--- config.mk ---
export PLATFORM = asap7
export DESIGN_NAME = dmem_port_arbiter_flat
export DESIGN_NICKNAME = d
export VERILOG_FILES = /design/src/rtl/dmem_port_arbiter_if.sv /design/src/rtl/dmem_port_arbiter.sv /design/src/flat_wrapper.sv
export SDC_FILE = /design/constraint.sdc
export NUM_CORES = 1
export LEC_CHECK = 0
export ABC_CLOCK_PERIOD_IN_PS = 205
export BUFFER_PORTS_ARGS = -buffer_cell BUFx2_ASAP7_75t_R
export CAP_MARGIN = 10
export CORE_UTILIZATION = 37
export CORNER = TC
export DETAILED_ROUTE_END_ITERATION = 12
export GPL_TIMING_DRIVEN = 0
export PLACE_DENSITY = 0.91
export SYNTH_ARGS = -nofsm -noshare
export SYNTH_HDL_FRONTEND = slang
export SYNTH_SLANG_ARGS = --single-unit
--- constraint.sdc ---
# times in ps, capacitances in fF
create_clock -name clk -period 205 [get_ports clk]
set_input_delay 41 -clock clk [delete_from_list [all_inputs] [get_ports clk]]
set_output_delay 41 -clock clk [all_outputs]
set_load 2 [all_outputs]
--- src/rtl/dmem_port_arbiter_if.sv ---
// dmem_port_arbiter_if
//   Bundles the three buses that meet at the data-memory port arbiter:
//   the riscv_cpu data interface, the external loader/debug (ext) requester
//   and the data_mem port.
//   Modports:
//     slave  - the arbiter's view (takes cpu/ext requests and mem_rdata,
//              drives grants, read data, stall and the mem_* bus)
//     master - the surrounding system's view (cpu, ext requester and memory)
//   Signals:
//     cpu_req/cpu_we/cpu_funct3/cpu_addr/cpu_wdata  CPU access request
//     cpu_rdata/cpu_stall                           CPU load data and stall
//     ext_req/ext_we/ext_addr/ext_wdata             external burst request
//     ext_gnt/ext_rdata/ext_rvalid                  external grant and read data
//     mem_we/mem_funct3/mem_addr/mem_wdata          to data_mem
//     mem_rdata                                     from data_mem (combinational)
interface dmem_port_arbiter_if;
  logic        cpu_req;
  logic        cpu_we;
  logic [2:0]  cpu_funct3;
  logic [31:0] cpu_addr;
  logic [31:0] cpu_wdata;
  logic [31:0] cpu_rdata;
  logic        cpu_stall;

  logic        ext_req;
  logic        ext_gnt;
  logic        ext_we;
  logic [31:0] ext_addr;
  logic [31:0] ext_wdata;
  logic [31:0] ext_rdata;
  logic        ext_rvalid;

  logic        mem_we;
  logic [2:0]  mem_funct3;
  logic [31:0] mem_addr;
  logic [31:0] mem_wdata;
  logic [31:0] mem_rdata;

  modport slave (
    input  cpu_req, cpu_we, cpu_funct3, cpu_addr, cpu_wdata,
    output cpu_rdata, cpu_stall,
    input  ext_req, ext_we, ext_addr, ext_wdata,
    output ext_gnt, ext_rdata, ext_rvalid,
    output mem_we, mem_funct3, mem_addr, mem_wdata,
    input  mem_rdata
  );

  modport master (
    output cpu_req, cpu_we, cpu_funct3, cpu_addr, cpu_wdata,
    input  cpu_rdata, cpu_stall,
    output ext_req, ext_we, ext_addr, ext_wdata,
    input  ext_gnt, ext_rdata, ext_rvalid,
    input  mem_we, mem_funct3, mem_addr, mem_wdata,
    output mem_rdata
  );
endinterface

--- src/rtl/dmem_port_arbiter.sv ---
// dmem_port_arbiter
//   Shares the single data_mem port between the CPU data interface and an
//   external loader/debug requester. The CPU owns the port by default; the
//   external side gets bounded bursts through a registered req/gnt handshake
//   and the CPU is stalled while it is locked out.
//   Optional build macro: DMEM_ARB_STATS_EN adds free-running stall_cycles
//   and ext_beats counters as extra output ports.
//   Ports:
//     clk           clock, rising edge
//     reset         asynchronous, active-low reset (0 = in reset)
//     bus           dmem_port_arbiter_if.slave (cpu, ext and mem buses)
//     stall_cycles  [DMEM_ARB_STATS_EN] cycles with cpu_stall=1, wraps at 2^32
//     ext_beats     [DMEM_ARB_STATS_EN] completed ext beats, wraps at 2^32
module dmem_port_arbiter #(
  parameter int MAX_BURST  = 8,
  parameter int STARVE_LIM = 16,
  parameter int CNT_W      = 5
) (
  input  logic                 clk,
  input  logic                 reset,
  dmem_port_arbiter_if.slave   bus
`ifdef DMEM_ARB_STATS_EN
  ,
  output logic [31:0]          stall_cycles,
  output logic [31:0]          ext_beats
`endif
);

  typedef enum logic {
    S_CPU = 1'b0,
    S_EXT = 1'b1
  } state_t;

  localparam logic [CNT_W-1:0] BURST_LAST  = CNT_W'(MAX_BURST - 1);
  localparam logic [CNT_W-1:0] STARVE_LAST = CNT_W'(STARVE_LIM - 1);

  state_t           state;
  logic [CNT_W-1:0] burst_cnt;
  logic [CNT_W-1:0] starve_cnt;
  logic             hold_cpu;
  logic             beat;
  logic             read_beat;
  logic             grant;

  // ext_addr[1:0] is deliberately ignored: the ext side is word-only.
  logic unused_addr_bits;
  assign unused_addr_bits = &{1'b0, bus.ext_addr[1:0]};

  assign beat      = bus.ext_req & bus.ext_gnt;
  assign read_beat = beat & ~bus.ext_we;

  // hold_cpu blocks a regrant in the cycle right after a burst was cut short
  // by MAX_BURST, so the waiting CPU is guaranteed at least one access.
  assign grant = (state == S_CPU) & ~hold_cpu & bus.ext_req &
                 (~bus.cpu_req | (starve_cnt == STARVE_LAST));

  assign bus.cpu_stall = bus.cpu_req & (state == S_EXT);
  assign bus.cpu_rdata = bus.mem_rdata;

  // Ownership FSM. ext_gnt is registered and tracks S_EXT exactly.
  // In S_EXT burst_cnt saturates at MAX_BURST-1; the burst only ends there
  // if the CPU is actually waiting.
  always_ff @(posedge clk or negedge reset) begin
    if (!reset) begin
      state       <= S_CPU;
      bus.ext_gnt <= 1'b0;
      burst_cnt   <= '0;
      starve_cnt  <= '0;
      hold_cpu    <= 1'b0;
    end else begin
      case (state)
        S_CPU: begin
          hold_cpu <= 1'b0;
          if (grant) begin
            state       <= S_EXT;
            bus.ext_gnt <= 1'b1;
            starve_cnt  <= '0;
          end else if (bus.ext_req & bus.cpu_req) begin
            starve_cnt <= starve_cnt + CNT_W'(1);
          end else begin
            starve_cnt <= '0;
          end
        end
        S_EXT: begin
          if (!bus.ext_req) begin
            state       <= S_CPU;
            bus.ext_gnt <= 1'b0;
            burst_cnt   <= '0;
          end else if (burst_cnt == BURST_LAST) begin
            if (bus.cpu_req) begin
              state       <= S_CPU;
              bus.ext_gnt <= 1'b0;
              burst_cnt   <= '0;
              hold_cpu    <= 1'b1;
            end
          end else begin
            burst_cnt <= burst_cnt + CNT_W'(1);
          end
        end
      endcase
    end
  end

  // Read data is captured on the beat and presented one cycle later as a
  // single-cycle pulse, which also covers a read on the final beat.
  always_ff @(posedge clk or negedge reset) begin
    if (!reset) begin
      bus.ext_rvalid <= 1'b0;
      bus.ext_rdata  <= '0;
    end else begin
      bus.ext_rvalid <= read_beat;
      if (read_beat) begin
        bus.ext_rdata <= bus.mem_rdata;
      end
    end
  end

  // Memory port mux. In S_EXT no CPU store can reach memory.
  always_comb begin
    bus.mem_we     = bus.cpu_req & bus.cpu_we;
    bus.mem_funct3 = bus.cpu_funct3;
    bus.mem_addr   = bus.cpu_addr;
    bus.mem_wdata  = bus.cpu_wdata;
    if (state == S_EXT) begin
      bus.mem_we     = bus.ext_req & bus.ext_we;
      bus.mem_funct3 = 3'b010;
      bus.mem_addr   = {bus.ext_addr[31:2], 2'b00};
      bus.mem_wdata  = bus.ext_wdata;
    end
  end

`ifdef DMEM_ARB_STATS_EN
  always_ff @(posedge clk or negedge reset) begin
    if (!reset) begin
      stall_cycles <= '0;
      ext_beats    <= '0;
    end else begin
      if (bus.cpu_stall) begin
        stall_cycles <= stall_cycles + 32'd1;
      end
      if (beat) begin
        ext_beats <= ext_beats + 32'd1;
      end
    end
  end
`endif

endmodule

--- src/flat_wrapper.sv ---
// flat-port wrapper written by rule: the top's interface ports become plain ports
module dmem_port_arbiter_flat 
#(
  parameter int MAX_BURST  = 8,
  parameter int STARVE_LIM = 16,
  parameter int CNT_W      = 5
)
  (clk, reset, bus_cpu_req, bus_cpu_we, bus_cpu_funct3, bus_cpu_addr, bus_cpu_wdata, bus_cpu_rdata, bus_cpu_stall, bus_ext_req, bus_ext_we, bus_ext_addr, bus_ext_wdata, bus_ext_gnt, bus_ext_rdata, bus_ext_rvalid, bus_mem_we, bus_mem_funct3, bus_mem_addr, bus_mem_wdata, bus_mem_rdata);
  dmem_port_arbiter_if bus_i ();
  input  logic clk;
  input  logic reset;
  input wire logic [$bits(bus_i.cpu_req)-1:0] bus_cpu_req;
  input wire logic [$bits(bus_i.cpu_we)-1:0] bus_cpu_we;
  input wire logic [$bits(bus_i.cpu_funct3)-1:0] bus_cpu_funct3;
  input wire logic [$bits(bus_i.cpu_addr)-1:0] bus_cpu_addr;
  input wire logic [$bits(bus_i.cpu_wdata)-1:0] bus_cpu_wdata;
  output wire logic [$bits(bus_i.cpu_rdata)-1:0] bus_cpu_rdata;
  output wire logic [$bits(bus_i.cpu_stall)-1:0] bus_cpu_stall;
  input wire logic [$bits(bus_i.ext_req)-1:0] bus_ext_req;
  input wire logic [$bits(bus_i.ext_we)-1:0] bus_ext_we;
  input wire logic [$bits(bus_i.ext_addr)-1:0] bus_ext_addr;
  input wire logic [$bits(bus_i.ext_wdata)-1:0] bus_ext_wdata;
  output wire logic [$bits(bus_i.ext_gnt)-1:0] bus_ext_gnt;
  output wire logic [$bits(bus_i.ext_rdata)-1:0] bus_ext_rdata;
  output wire logic [$bits(bus_i.ext_rvalid)-1:0] bus_ext_rvalid;
  output wire logic [$bits(bus_i.mem_we)-1:0] bus_mem_we;
  output wire logic [$bits(bus_i.mem_funct3)-1:0] bus_mem_funct3;
  output wire logic [$bits(bus_i.mem_addr)-1:0] bus_mem_addr;
  output wire logic [$bits(bus_i.mem_wdata)-1:0] bus_mem_wdata;
  input wire logic [$bits(bus_i.mem_rdata)-1:0] bus_mem_rdata;
  assign bus_i.cpu_req = bus_cpu_req;
  assign bus_i.cpu_we = bus_cpu_we;
  assign bus_i.cpu_funct3 = bus_cpu_funct3;
  assign bus_i.cpu_addr = bus_cpu_addr;
  assign bus_i.cpu_wdata = bus_cpu_wdata;
  assign bus_cpu_rdata = bus_i.cpu_rdata;
  assign bus_cpu_stall = bus_i.cpu_stall;
  assign bus_i.ext_req = bus_ext_req;
  assign bus_i.ext_we = bus_ext_we;
  assign bus_i.ext_addr = bus_ext_addr;
  assign bus_i.ext_wdata = bus_ext_wdata;
  assign bus_ext_gnt = bus_i.ext_gnt;
  assign bus_ext_rdata = bus_i.ext_rdata;
  assign bus_ext_rvalid = bus_i.ext_rvalid;
  assign bus_mem_we = bus_i.mem_we;
  assign bus_mem_funct3 = bus_i.mem_funct3;
  assign bus_mem_addr = bus_i.mem_addr;
  assign bus_mem_wdata = bus_i.mem_wdata;
  assign bus_i.mem_rdata = bus_mem_rdata;
  dmem_port_arbiter #(.MAX_BURST(MAX_BURST), .STARVE_LIM(STARVE_LIM), .CNT_W(CNT_W)) u_core (.clk(clk), .reset(reset), .bus(bus_i));
endmodule
==> results.toml, run 1 <==
[floorplan]
die_width_um = 13.2
ios = 304
chipHeight_um = 13.2
fp-row-count = 41
coreArea_sq_um = 123
die_area_sq_um = 174
start_util = 0.377

[yosys]
netlist_top_cells_area = "DFFASRHQNx1 38%, AND2x2 18%, AO21x1 15%, BUFx2 8.2%, AO21x2 5.9%"
syn_inst = 395
avgSynthCellArea_sq_um = 0.117
async_reset_ff_frac = 1.00
synth-seq-cells = 46
synth_top_area_share = 0.376
synth_top_cell_by_area = "DFFASRHQNx1"
synth_cell_type_count = 27
netlist_area_sq_um = 46.4
synthSimpleGateAreaFrac = 0.241
ys_seq_area_frac = 0.376
synthXorXnorAreaFrac = 0
synth-compound-area-share = 0.241
synth_warnings = 1
synthAdderAreaFrac = 0
ys.flop_type = "DFFASRHQNx1"
synth_comb_area_leader = "simple AND/OR/NAND/NOR gates"

[sta]
max_freq_mhz = 3340
finalClockSkew_ps = 4.92
slew_headroom = 0.396
setup_slack_ps = -94.0
hold-worst-slack_ps = 13.6
fin_crit_sh = 1.46
period_minus_slack_ps = 299
hold_violations = 0
setup_violations = 88
rsz0062_at_grt = "true"
worstMarginPinSlew_ps = 193
slew_violations = 0

[worst_setup_path]
critPathMaxFanout = 6
slowest_stage = "DFFASRHQNx1"
cp.buffers_inverters = 4
critPathKind = "reg -> out"
required_ps = 164
worst_setup_path_start_kind = "register"
crit_path_frequent_cell = "BUFx6f"
arrival_ps = 258
cp_slowest_stage_delay_ps = 68
crit_family = "buffers and inverters"
end_kind = "output pin"
worstPathCellList = "BUFx3, BUFx6f, BUFx6f, AND2x2, AO21x1, BUFx2"

[clock_network]
cts_tree = "built"
root_buffer = "BUFx4"
clk_pin_slew_ps = 31
cts_made_buffers = 5
clock_sinks = 46
clk_latency_ps = 59
htreeDepth = 2
ctsHoldBuffers = 0
clockBufferDepth = 2

[run_status]
violations = "negative setup slack"
outcome = "finished with violations"

[finish]
area.growth.synth_to_final_pct = 77.2
final.fill_count = 616
register_area_sq_um = 17.4
drive_above_1_share = 0.683
mostFrequentLayoutCell = "BUFx2"
finalInstanceArea_sq_um = 82.2
stdcell_count = 857
final_cell_mix = "263 x BUFx2, 93 x BUFx3, 79 x AO21x1"
multi_input_area_sq_um = 25.5
fin_nets = 943
diodes = 0

[placement]
placed_cells = 822
placed_cell_area_sq_um = 73.0
port_buffers = 300
dpl.hpwl_mm = 1.22
gp_congestion = 0.548

[grt]
track_usage = 0.0983
grt_pass1_vias = 4731
overflow = 0
grt_max_degree = 47
grt_pass1_wl_mm = 2.28

[power]
p_leak_nw = 73.5
powerDensity_nw_per_um2 = 14600
p_total_mw = 1.20
vdd_ir_drop_max_uv = 8670

[routing]
drc = 0
drt-initial-drc-count = 84
wl_m3_um = 693
drt_pre_antenna_iters = 3
vias = 5004
via_per_inst = 5.84
ant_nets = 0
drt-m2-wl_um = 525
wl_per_cell_um = 1.81
m4WireLength_um = 201
wl_mm = 1.55

[run]
maxCapViolations = 0

[hold_path]
holdCritPathClass = "in -> reg"
[layout make-up]
class	count	area share
timing repair buffer	327	0.315
tap	82	0.0291
inverter	49	0.0273
buffer	55	0.0690
sequential	46	0.212
clock buffer	5	0.00621
tie	46	0.0245
clock inverter	3	0.00621
multi-input combinational	244	0.310
[synthesized netlist by cell type (2+ instances only)]
library cell / count
NOR2x1: 3
OR3x1: 2
OAI21x1: 2
OA21x2: 5
INVx1: 47
AO21x2: 27
BUFx2: 52
DFFASRHQNx1: 46
AO21x1: 79
BUFx6f: 2
OR4x1: 2
OR2x2: 4
AND2x2: 98
AOI21x1: 2
AND3x1: 4
NAND2x1: 3
AND4x1: 5
AO32x1: 3
[cells by family (layout without fill, tap and decap cells)]
logic type | after synthesis | after routing
flip-flops | 46 | 46
buffers and inverters | 104 | 439
other | 1 | 46
AND/OR/NAND/NOR | 125 | 125
AO/OA/AOI/OAI | 119 | 119
[metal layers]
layer  vias up  global-route usage  part of all wire
M1        1947                   -                 -
M2        2450               0.205              0.34
M3         440               0.183              0.45
M4         167              0.0497              0.13
M5           0              0.0501             0.086
M6           0                   0                 0
M7           -                   0                 0
[power by group]
group          internal, mW  switching, mW
combinational         0.404          0.303
clock                0.0535         0.0955
sequential            0.316         0.0271
[state kept, by name, indices dropped and copies added, names as in the netlist]
signal and flops:
u_core.bus.ext_rdata 32, u_core.burst_cnt 5, u_core.starve_cnt 5, u_core.bus.ext_gnt 1, u_core.bus.ext_rvalid 1, u_core.hold_cpu 1, u_core.state 1
[path summary, 6_finish.rpt]
| path | cells after the start | endpoint | from | slack [ps] |
|---|---|---|---|---|
| hold reg to reg | 2 | u_core.bus.ext_rdata[28] | u_core.bus.ext_rdata[28] | 69 |
| max in group asynchronous | 1 | u_core.hold_cpu | reset | 150 |
| setup reg to reg | 6 | u_core.burst_cnt[2] | u_core.state | -26 |
| setup / recovery | 6 | bus_mem_addr[10] | u_core.state | -94 |
| hold / removal | 3 | u_core.bus.ext_rdata[13] | bus_mem_rdata[13] | 14 |
| min in group asynchronous | 1 | u_core.bus.ext_rdata[9] | reset | 17 |
[worst min-delay path: stages]
cell    delay (ps)
BUFx2           16
AND2x4          17
AO21x2          19
[through the flow]
stage,TNS (ps),util,setup slack (ps)
6_report,-6236,0.667,-94.0
5_1_grt,-6881,0.667,-101
4_1_cts,-6094,0.631,-93.1
3_5_place_dp,-3764,0.593,-52.8
3_3_place_gp,-3848,0.593,-54.5
2_1_floorplan,-477,-,-11.8
[repair_timing]
action                     in CTS  in global routing
cloned                          6                  2
pin swaps                       9                 39
setup endpoints to repair     109                114
gates resized for setup        69                105
setup buffers                  12                  7
(Power assumes the default switching activity.)
==> inputs of run 2 (changes only) <==
--- a/config.mk
+++ b/config.mk
@@ -6,13 +6,16 @@
 export NUM_CORES = 1
 export LEC_CHECK = 0
 export ABC_CLOCK_PERIOD_IN_PS = 205
-export BUFFER_PORTS_ARGS = -buffer_cell BUFx2_ASAP7_75t_R
 export CAP_MARGIN = 10
-export CORE_UTILIZATION = 37
+export CELL_PAD_IN_SITES_DETAIL_PLACEMENT = 1
+export CELL_PAD_IN_SITES_GLOBAL_PLACEMENT = 1
+export CORE_UTILIZATION = 39
 export CORNER = TC
 export DETAILED_ROUTE_END_ITERATION = 12
+export DONT_BUFFER_PORTS = 1
 export GPL_TIMING_DRIVEN = 0
-export PLACE_DENSITY = 0.91
+export PLACE_DENSITY = 0.89
+export SKIP_LAST_GASP = 1
 export SYNTH_ARGS = -nofsm -noshare
 export SYNTH_HDL_FRONTEND = slang
 export SYNTH_SLANG_ARGS = --single-unit
==> run 2 against run 1 <==
  * The run still ends with negative setup slack unresolved
  * Worst setup slack better by 13 ps
  * Critical path depth is 1 lower
  * Worst hold slack worse by 12 ps
  * Clock-buffer cell count is 1 higher
  * Utilization is 13 points lower
  * Power is 15% lower
  * Final cell count is 32% lower
  * Critical endpoint is now bus_mem_wdata[5]
  * Wire length is 3.1% higher
  * Clock skew is 0.72 ps lower
  * Sequential power hardly changed
==> results.toml, run 2 (synthesized netlist as in run 1, its figures left out) <==
[sta]
rsz0062_at_grt = "true"
slew_headroom = 0.374
worstMarginPinSlew_ps = 200
setup_slack_ps = -81.2
hold-worst-slack_ps = 1.13
fin_crit_sh = 1.40
max_freq_mhz = 3490
finalClockSkew_ps = 4.20
hold_violations = 0
setup_violations = 106
slew_violations = 0
period_minus_slack_ps = 286

[clock_network]
clock_sinks = 46
clk_pin_slew_ps = 27
cts_tree = "built"
htreeDepth = 2
root_buffer = "BUFx4"
clk_latency_ps = 58
cts_made_buffers = 5
clockBufferDepth = 2

[worst_setup_path]
cp.buffers_inverters = 3
crit_path_frequent_cell = "BUFx6f"
cp_slowest_stage_delay_ps = 68
slowest_stage = "DFFASRHQNx1"
worst_setup_path_start_kind = "register"
reg2reg_from = "u_core.state"
arrival_ps = 245
critPathMaxFanout = 5
required_ps = 164
crit_path_start = "u_core.state"
crit_family = "flip-flops"
end_kind = "output pin"
worstPathCellList = "BUFx6f, BUFx12f, BUFx6f, AND2x2, AO21x1"
critPathKind = "reg -> out"

[routing]
wl_per_cell_um = 2.73
wl_mm = 1.60
via_per_inst = 6.88
vias = 4037
ant_nets = 0
drc = 0
drt-initial-drc-count = 70
drt_pre_antenna_iters = 4

[finish]
multi_input_area_sq_um = 26.7
top_regs = "u_core.bus.ext_rdata x32, u_core.burst_cnt x5, u_core.starve_cnt x5"
finalInstanceArea_sq_um = 63.3
final_cell_mix = "72 x AO21x1, 71 x AND2x4, 70 x BUFx2"
mostFrequentLayoutCell = "AO21x1"
postLayoutCoreUtil = 0.540
register_area_sq_um = 17.4
drive_above_1_share = 0.533
area.growth.synth_to_final_pct = 36.6
regMostFlops = "u_core.bus.ext_rdata"
final.fill_count = 835
largest_reg_flops = 32
diodes = 0
fin_nets = 675

[placement]
dpl_worst_slack_ps = -37.5
gp_congestion = 0.558
port_buffers = 0
placed_cell_area_sq_um = 51.1
dpl.hpwl_mm = 1.14

[grt]
grt_pass1_vias = 3871
overflow = 0
track_usage = 0.0941
grt_max_degree = 47
grt_pass1_wl_mm = 2.03

[floorplan]
fp-row-count = 40
coreArea_sq_um = 117
die_area_sq_um = 166
die_width_um = 12.9
start_util = 0.396
chipHeight_um = 12.9
ios = 304

[power]
vdd_ir_drop_max_uv = 7670
p_total_mw = 1.02
p_leak_nw = 56.1
powerDensity_nw_per_um2 = 16100

[hold_path]
holdCritPathClass = "in -> reg"
min-delay-start = "bus_ext_req"

[run]
maxCapViolations = 0

[run_status]
outcome = "finished with violations"
violations = "negative setup slack"
-- run 2: what timing repair did --
action / in CTS / in global routing
endpoints found under the hold margin: 47 / 31
hold buffers: 2 / 31
setup endpoints to repair: 108 / 110
gates cloned: 6 / 3
pin swaps: 32 / 35
resized for setup: 80 / 61
setup buffers: 15 / 3
-- run 2: worst paths after layout --
| kind | to | cells after the start | slack [ps] |
|---|---|---|---|
| setup / recovery | bus_mem_wdata[5] | 5 | -81 |
| hold / removal | u_core.burst_cnt[2] | 4 | 1 |
| setup reg to reg | u_core.burst_cnt[2] | 6 | -19 |
| hold reg to reg | u_core.starve_cnt[4] | 2 | 72 |
| max in group asynchronous | u_core.burst_cnt[0] | 1 | 145 |
| min in group asynchronous | u_core.bus.ext_rdata[13] | 1 | 19 |
-- run 2: power breakdown --
part | total [mW] | leakage (nW) | internal (mW) | switching, mW
clock network | 0.143 | 0.844 | 0.0536 | 0.0891
registers | 0.343 | 7.55 | 0.317 | 0.0266
logic | 0.533 | 47.8 | 0.266 | 0.267
-- run 2: stage by stage --
stage	setup TNS, ps	std cells
floorplan	-477	440
global placement	-2292	520
detailed placement	-2357	520
CTS	-5247	551
global route	-6030	587
finish	-5420	587
-- run 2: cell type report --
class,instances,area share
clock buffers,6,0.00921
tie cells,46,0.0318
plain buffers,55,0.0949
clock inverters,2,0.00253
well taps,80,0.0368
inverters,49,0.0357
repair buffers,59,0.0928
flip-flops and latches,46,0.275
multi-input cells,244,0.421
-- run 2: per-layer routing --
layer	routed length, um	GRT usage	share of wire
M4	281	0.0673	0.18
M7	0	0	0
M2	443	0.175	0.28
M5	133	0.0425	0.083
M3	743	0.181	0.46
M6	0	0	0
-- run 2: worst reg2reg max path, delay by kind of cell (launching register included) --
family / cells / stage delay [ps]
buf+inv: 4 / 93
compound gates: 1 / 13
flops: 1 / 68
simple gates: 1 / 32
==> inputs of run 3 (changes only) <==
--- a/config.mk
+++ b/config.mk
@@ -15,6 +15,7 @@
 export DONT_BUFFER_PORTS = 1
 export GPL_TIMING_DRIVEN = 0
 export PLACE_DENSITY = 0.89
+export SETUP_SLACK_MARGIN = 20.0
 export SKIP_LAST_GASP = 1
 export SYNTH_ARGS = -nofsm -noshare
 export SYNTH_HDL_FRONTEND = slang
==> run 3 against run 2 <==
  * The run still ends with negative setup slack unresolved
  * Utilization rose by 0.099 points
  * Critical path depth did not move
  * Clock-buffer cell count did not move
  * Worst setup slack better by 0.53 ps
  * Flip-flop and latch count unchanged
  * Final cell count rose by 1.5%
  * Critical endpoint is now bus_mem_wdata[19]
  * Largest power group unchanged
==> results.toml, run 3 (synthesized netlist as in run 1, its figures left out) <==
[floorplan]
start_util = 0.396
ios = 304
die_width_um = 12.9
chipHeight_um = 12.9
die_area_sq_um = 166
coreArea_sq_um = 117
fp-row-count = 40

[clock_network]
cts_made_buffers = 5
clk_pin_slew_ps = 27
htreeDepth = 2
root_buffer = "BUFx4"
cts_tree = "built"
clockBufferDepth = 2
clock_sinks = 46
clk_latency_ps = 58

[sta]
hold_violations = 0
fin_tns_setup_ps = -5711
worstMarginPinSlew_ps = 212
period_minus_slack_ps = 286
setup_violations = 111
setup_slack_ps = -80.7
fin_crit_sh = 1.39
rsz0062_at_grt = "true"
slew_headroom = 0.338
max_freq_mhz = 3500
slew_violations = 0
finalClockSkew_ps = 3.70

[routing]
wl_m3_um = 748
m4WireLength_um = 266
via_per_inst = 6.90
wl_per_cell_um = 2.72
drt-m2-wl_um = 478
drc = 0
ant_nets = 0
vias = 4110
drt_pre_antenna_iters = 4
drt-initial-drc-count = 52
wl_mm = 1.62

[finish]
mostFrequentLayoutCell = "AO21x1"
final_cell_mix = "74 x AO21x1, 71 x BUFx2, 59 x AND2x4"
regMostFlops = "u_core.bus.ext_rdata"
fin_nets = 684
largest_reg_flops = 32
drive_above_1_share = 0.587
stdcell_count = 596
diodes = 0
top_regs = "u_core.bus.ext_rdata x32, u_core.burst_cnt x5, u_core.starve_cnt x5"
area.growth.synth_to_final_pct = 36.8

[hold_path]
whs_path_depth = 3
min-delay-start = "bus_mem_rdata[24]"
holdPathEnd = "u_core.bus.ext_rdata[24]"
holdCritPathClass = "in -> reg"

[grt]
grt_max_degree = 47
grt_pass1_vias = 4099
track_usage = 0.106
overflow = 0
grt_pass1_wl_mm = 2.25

[power]
p_total_mw = 1.03
p_leak_nw = 56.8
vdd_ir_drop_max_uv = 7790
powerDensity_nw_per_um2 = 16300

[run]
maxCapViolations = 0

[worst_setup_path]
worst_setup_path_start_kind = "register"
rr_endpoint = "u_core.burst_cnt[4]"
critPathMaxFanout = 5
end_kind = "output pin"
r2r_slack_ps = -32
critPathKind = "reg -> out"
required_ps = 164
reg2reg_depth = 7
arrival_ps = 245
reg2reg_from = "u_core.state"
crit_path_start = "u_core.state"

[run_status]
outcome = "finished with violations"
violations = "negative setup slack"

[placement]
placed_cells = 520
gp_congestion = 0.564
dpl.hpwl_mm = 1.13
port_buffers = 0
-- run 3: through the flow --
stage,worst slack (ps),cell area [sq um],hold slack (ps),util
finish,-80.7,63.4,16.0,0.541
global route,-87.9,63.4,13.3,0.541
CTS,-80.0,61.0,0.0948,0.520
detailed placement,-39.8,52.7,20.9,0.450
global placement,-37.8,52.7,20.9,0.450
floorplan,-11.8,50.4,19.8,-
-- run 3: where the power goes --
part           internal, mW  total, mW  switching (mW)
clock network        0.0536      0.142          0.0882
registers             0.317      0.355          0.0387
logic                 0.265      0.534           0.269
total                 0.635       1.03           0.395
-- run 3: critical path, stage by stage (launching register included) --
cell and delay, ps:
DFFASRHQNx1 68, BUFx6f 27, BUFx12f 20, BUFx12f 19, AND2x2 19, AO21x2 29
-- run 3: worst max path at each step --
stage	endpoint	slack (ps)	cells after the start
CTS	bus_mem_addr[14]	-80	5
global placement	bus_mem_we	-38	3
global route	bus_mem_wdata[19]	-88	5
detailed placement	bus_mem_we	-40	3
finish	bus_mem_wdata[19]	-81	5
floorplan	bus_mem_wdata[0]	-12	4
-- run 3: layout make-up --
type	instances	area, sq um
Fill cell	828	53.8
Clock inverter	2	0.160
Multi-Input combinational cell	244	25.9
Clock buffer	6	0.583
Tie cell	46	2.01
Inverter	49	2.67
Buffer	55	5.92
Sequential cell	46	17.4
Timing Repair Buffer	68	6.46
Tap cell	80	2.33
-- run 3: metal layers --
| layer | vias to the layer above | GRT usage | part of all wire |
|---|---|---|---|
| M7 | - | 0 | 0 |
| M6 | 2 | 0 | 0 |
| M5 | 2 | 0.0442 | 0.079 |
| M4 | 154 | 0.0645 | 0.16 |
| M3 | 444 | 0.214 | 0.46 |
| M2 | 2079 | 0.199 | 0.29 |
| M1 | 1429 | - | - |
-- run 3: repair_timing --
action | 4_1_cts | 5_1_grt
cloned | 6 | 3
hold buffers | 24 | 10
hold endpoints to repair | 69 | 10
resized for setup | 74 | 45
pin swaps | 33 | 22
setup endpoints to repair | 115 | 141
setup buffers | 21 | 4
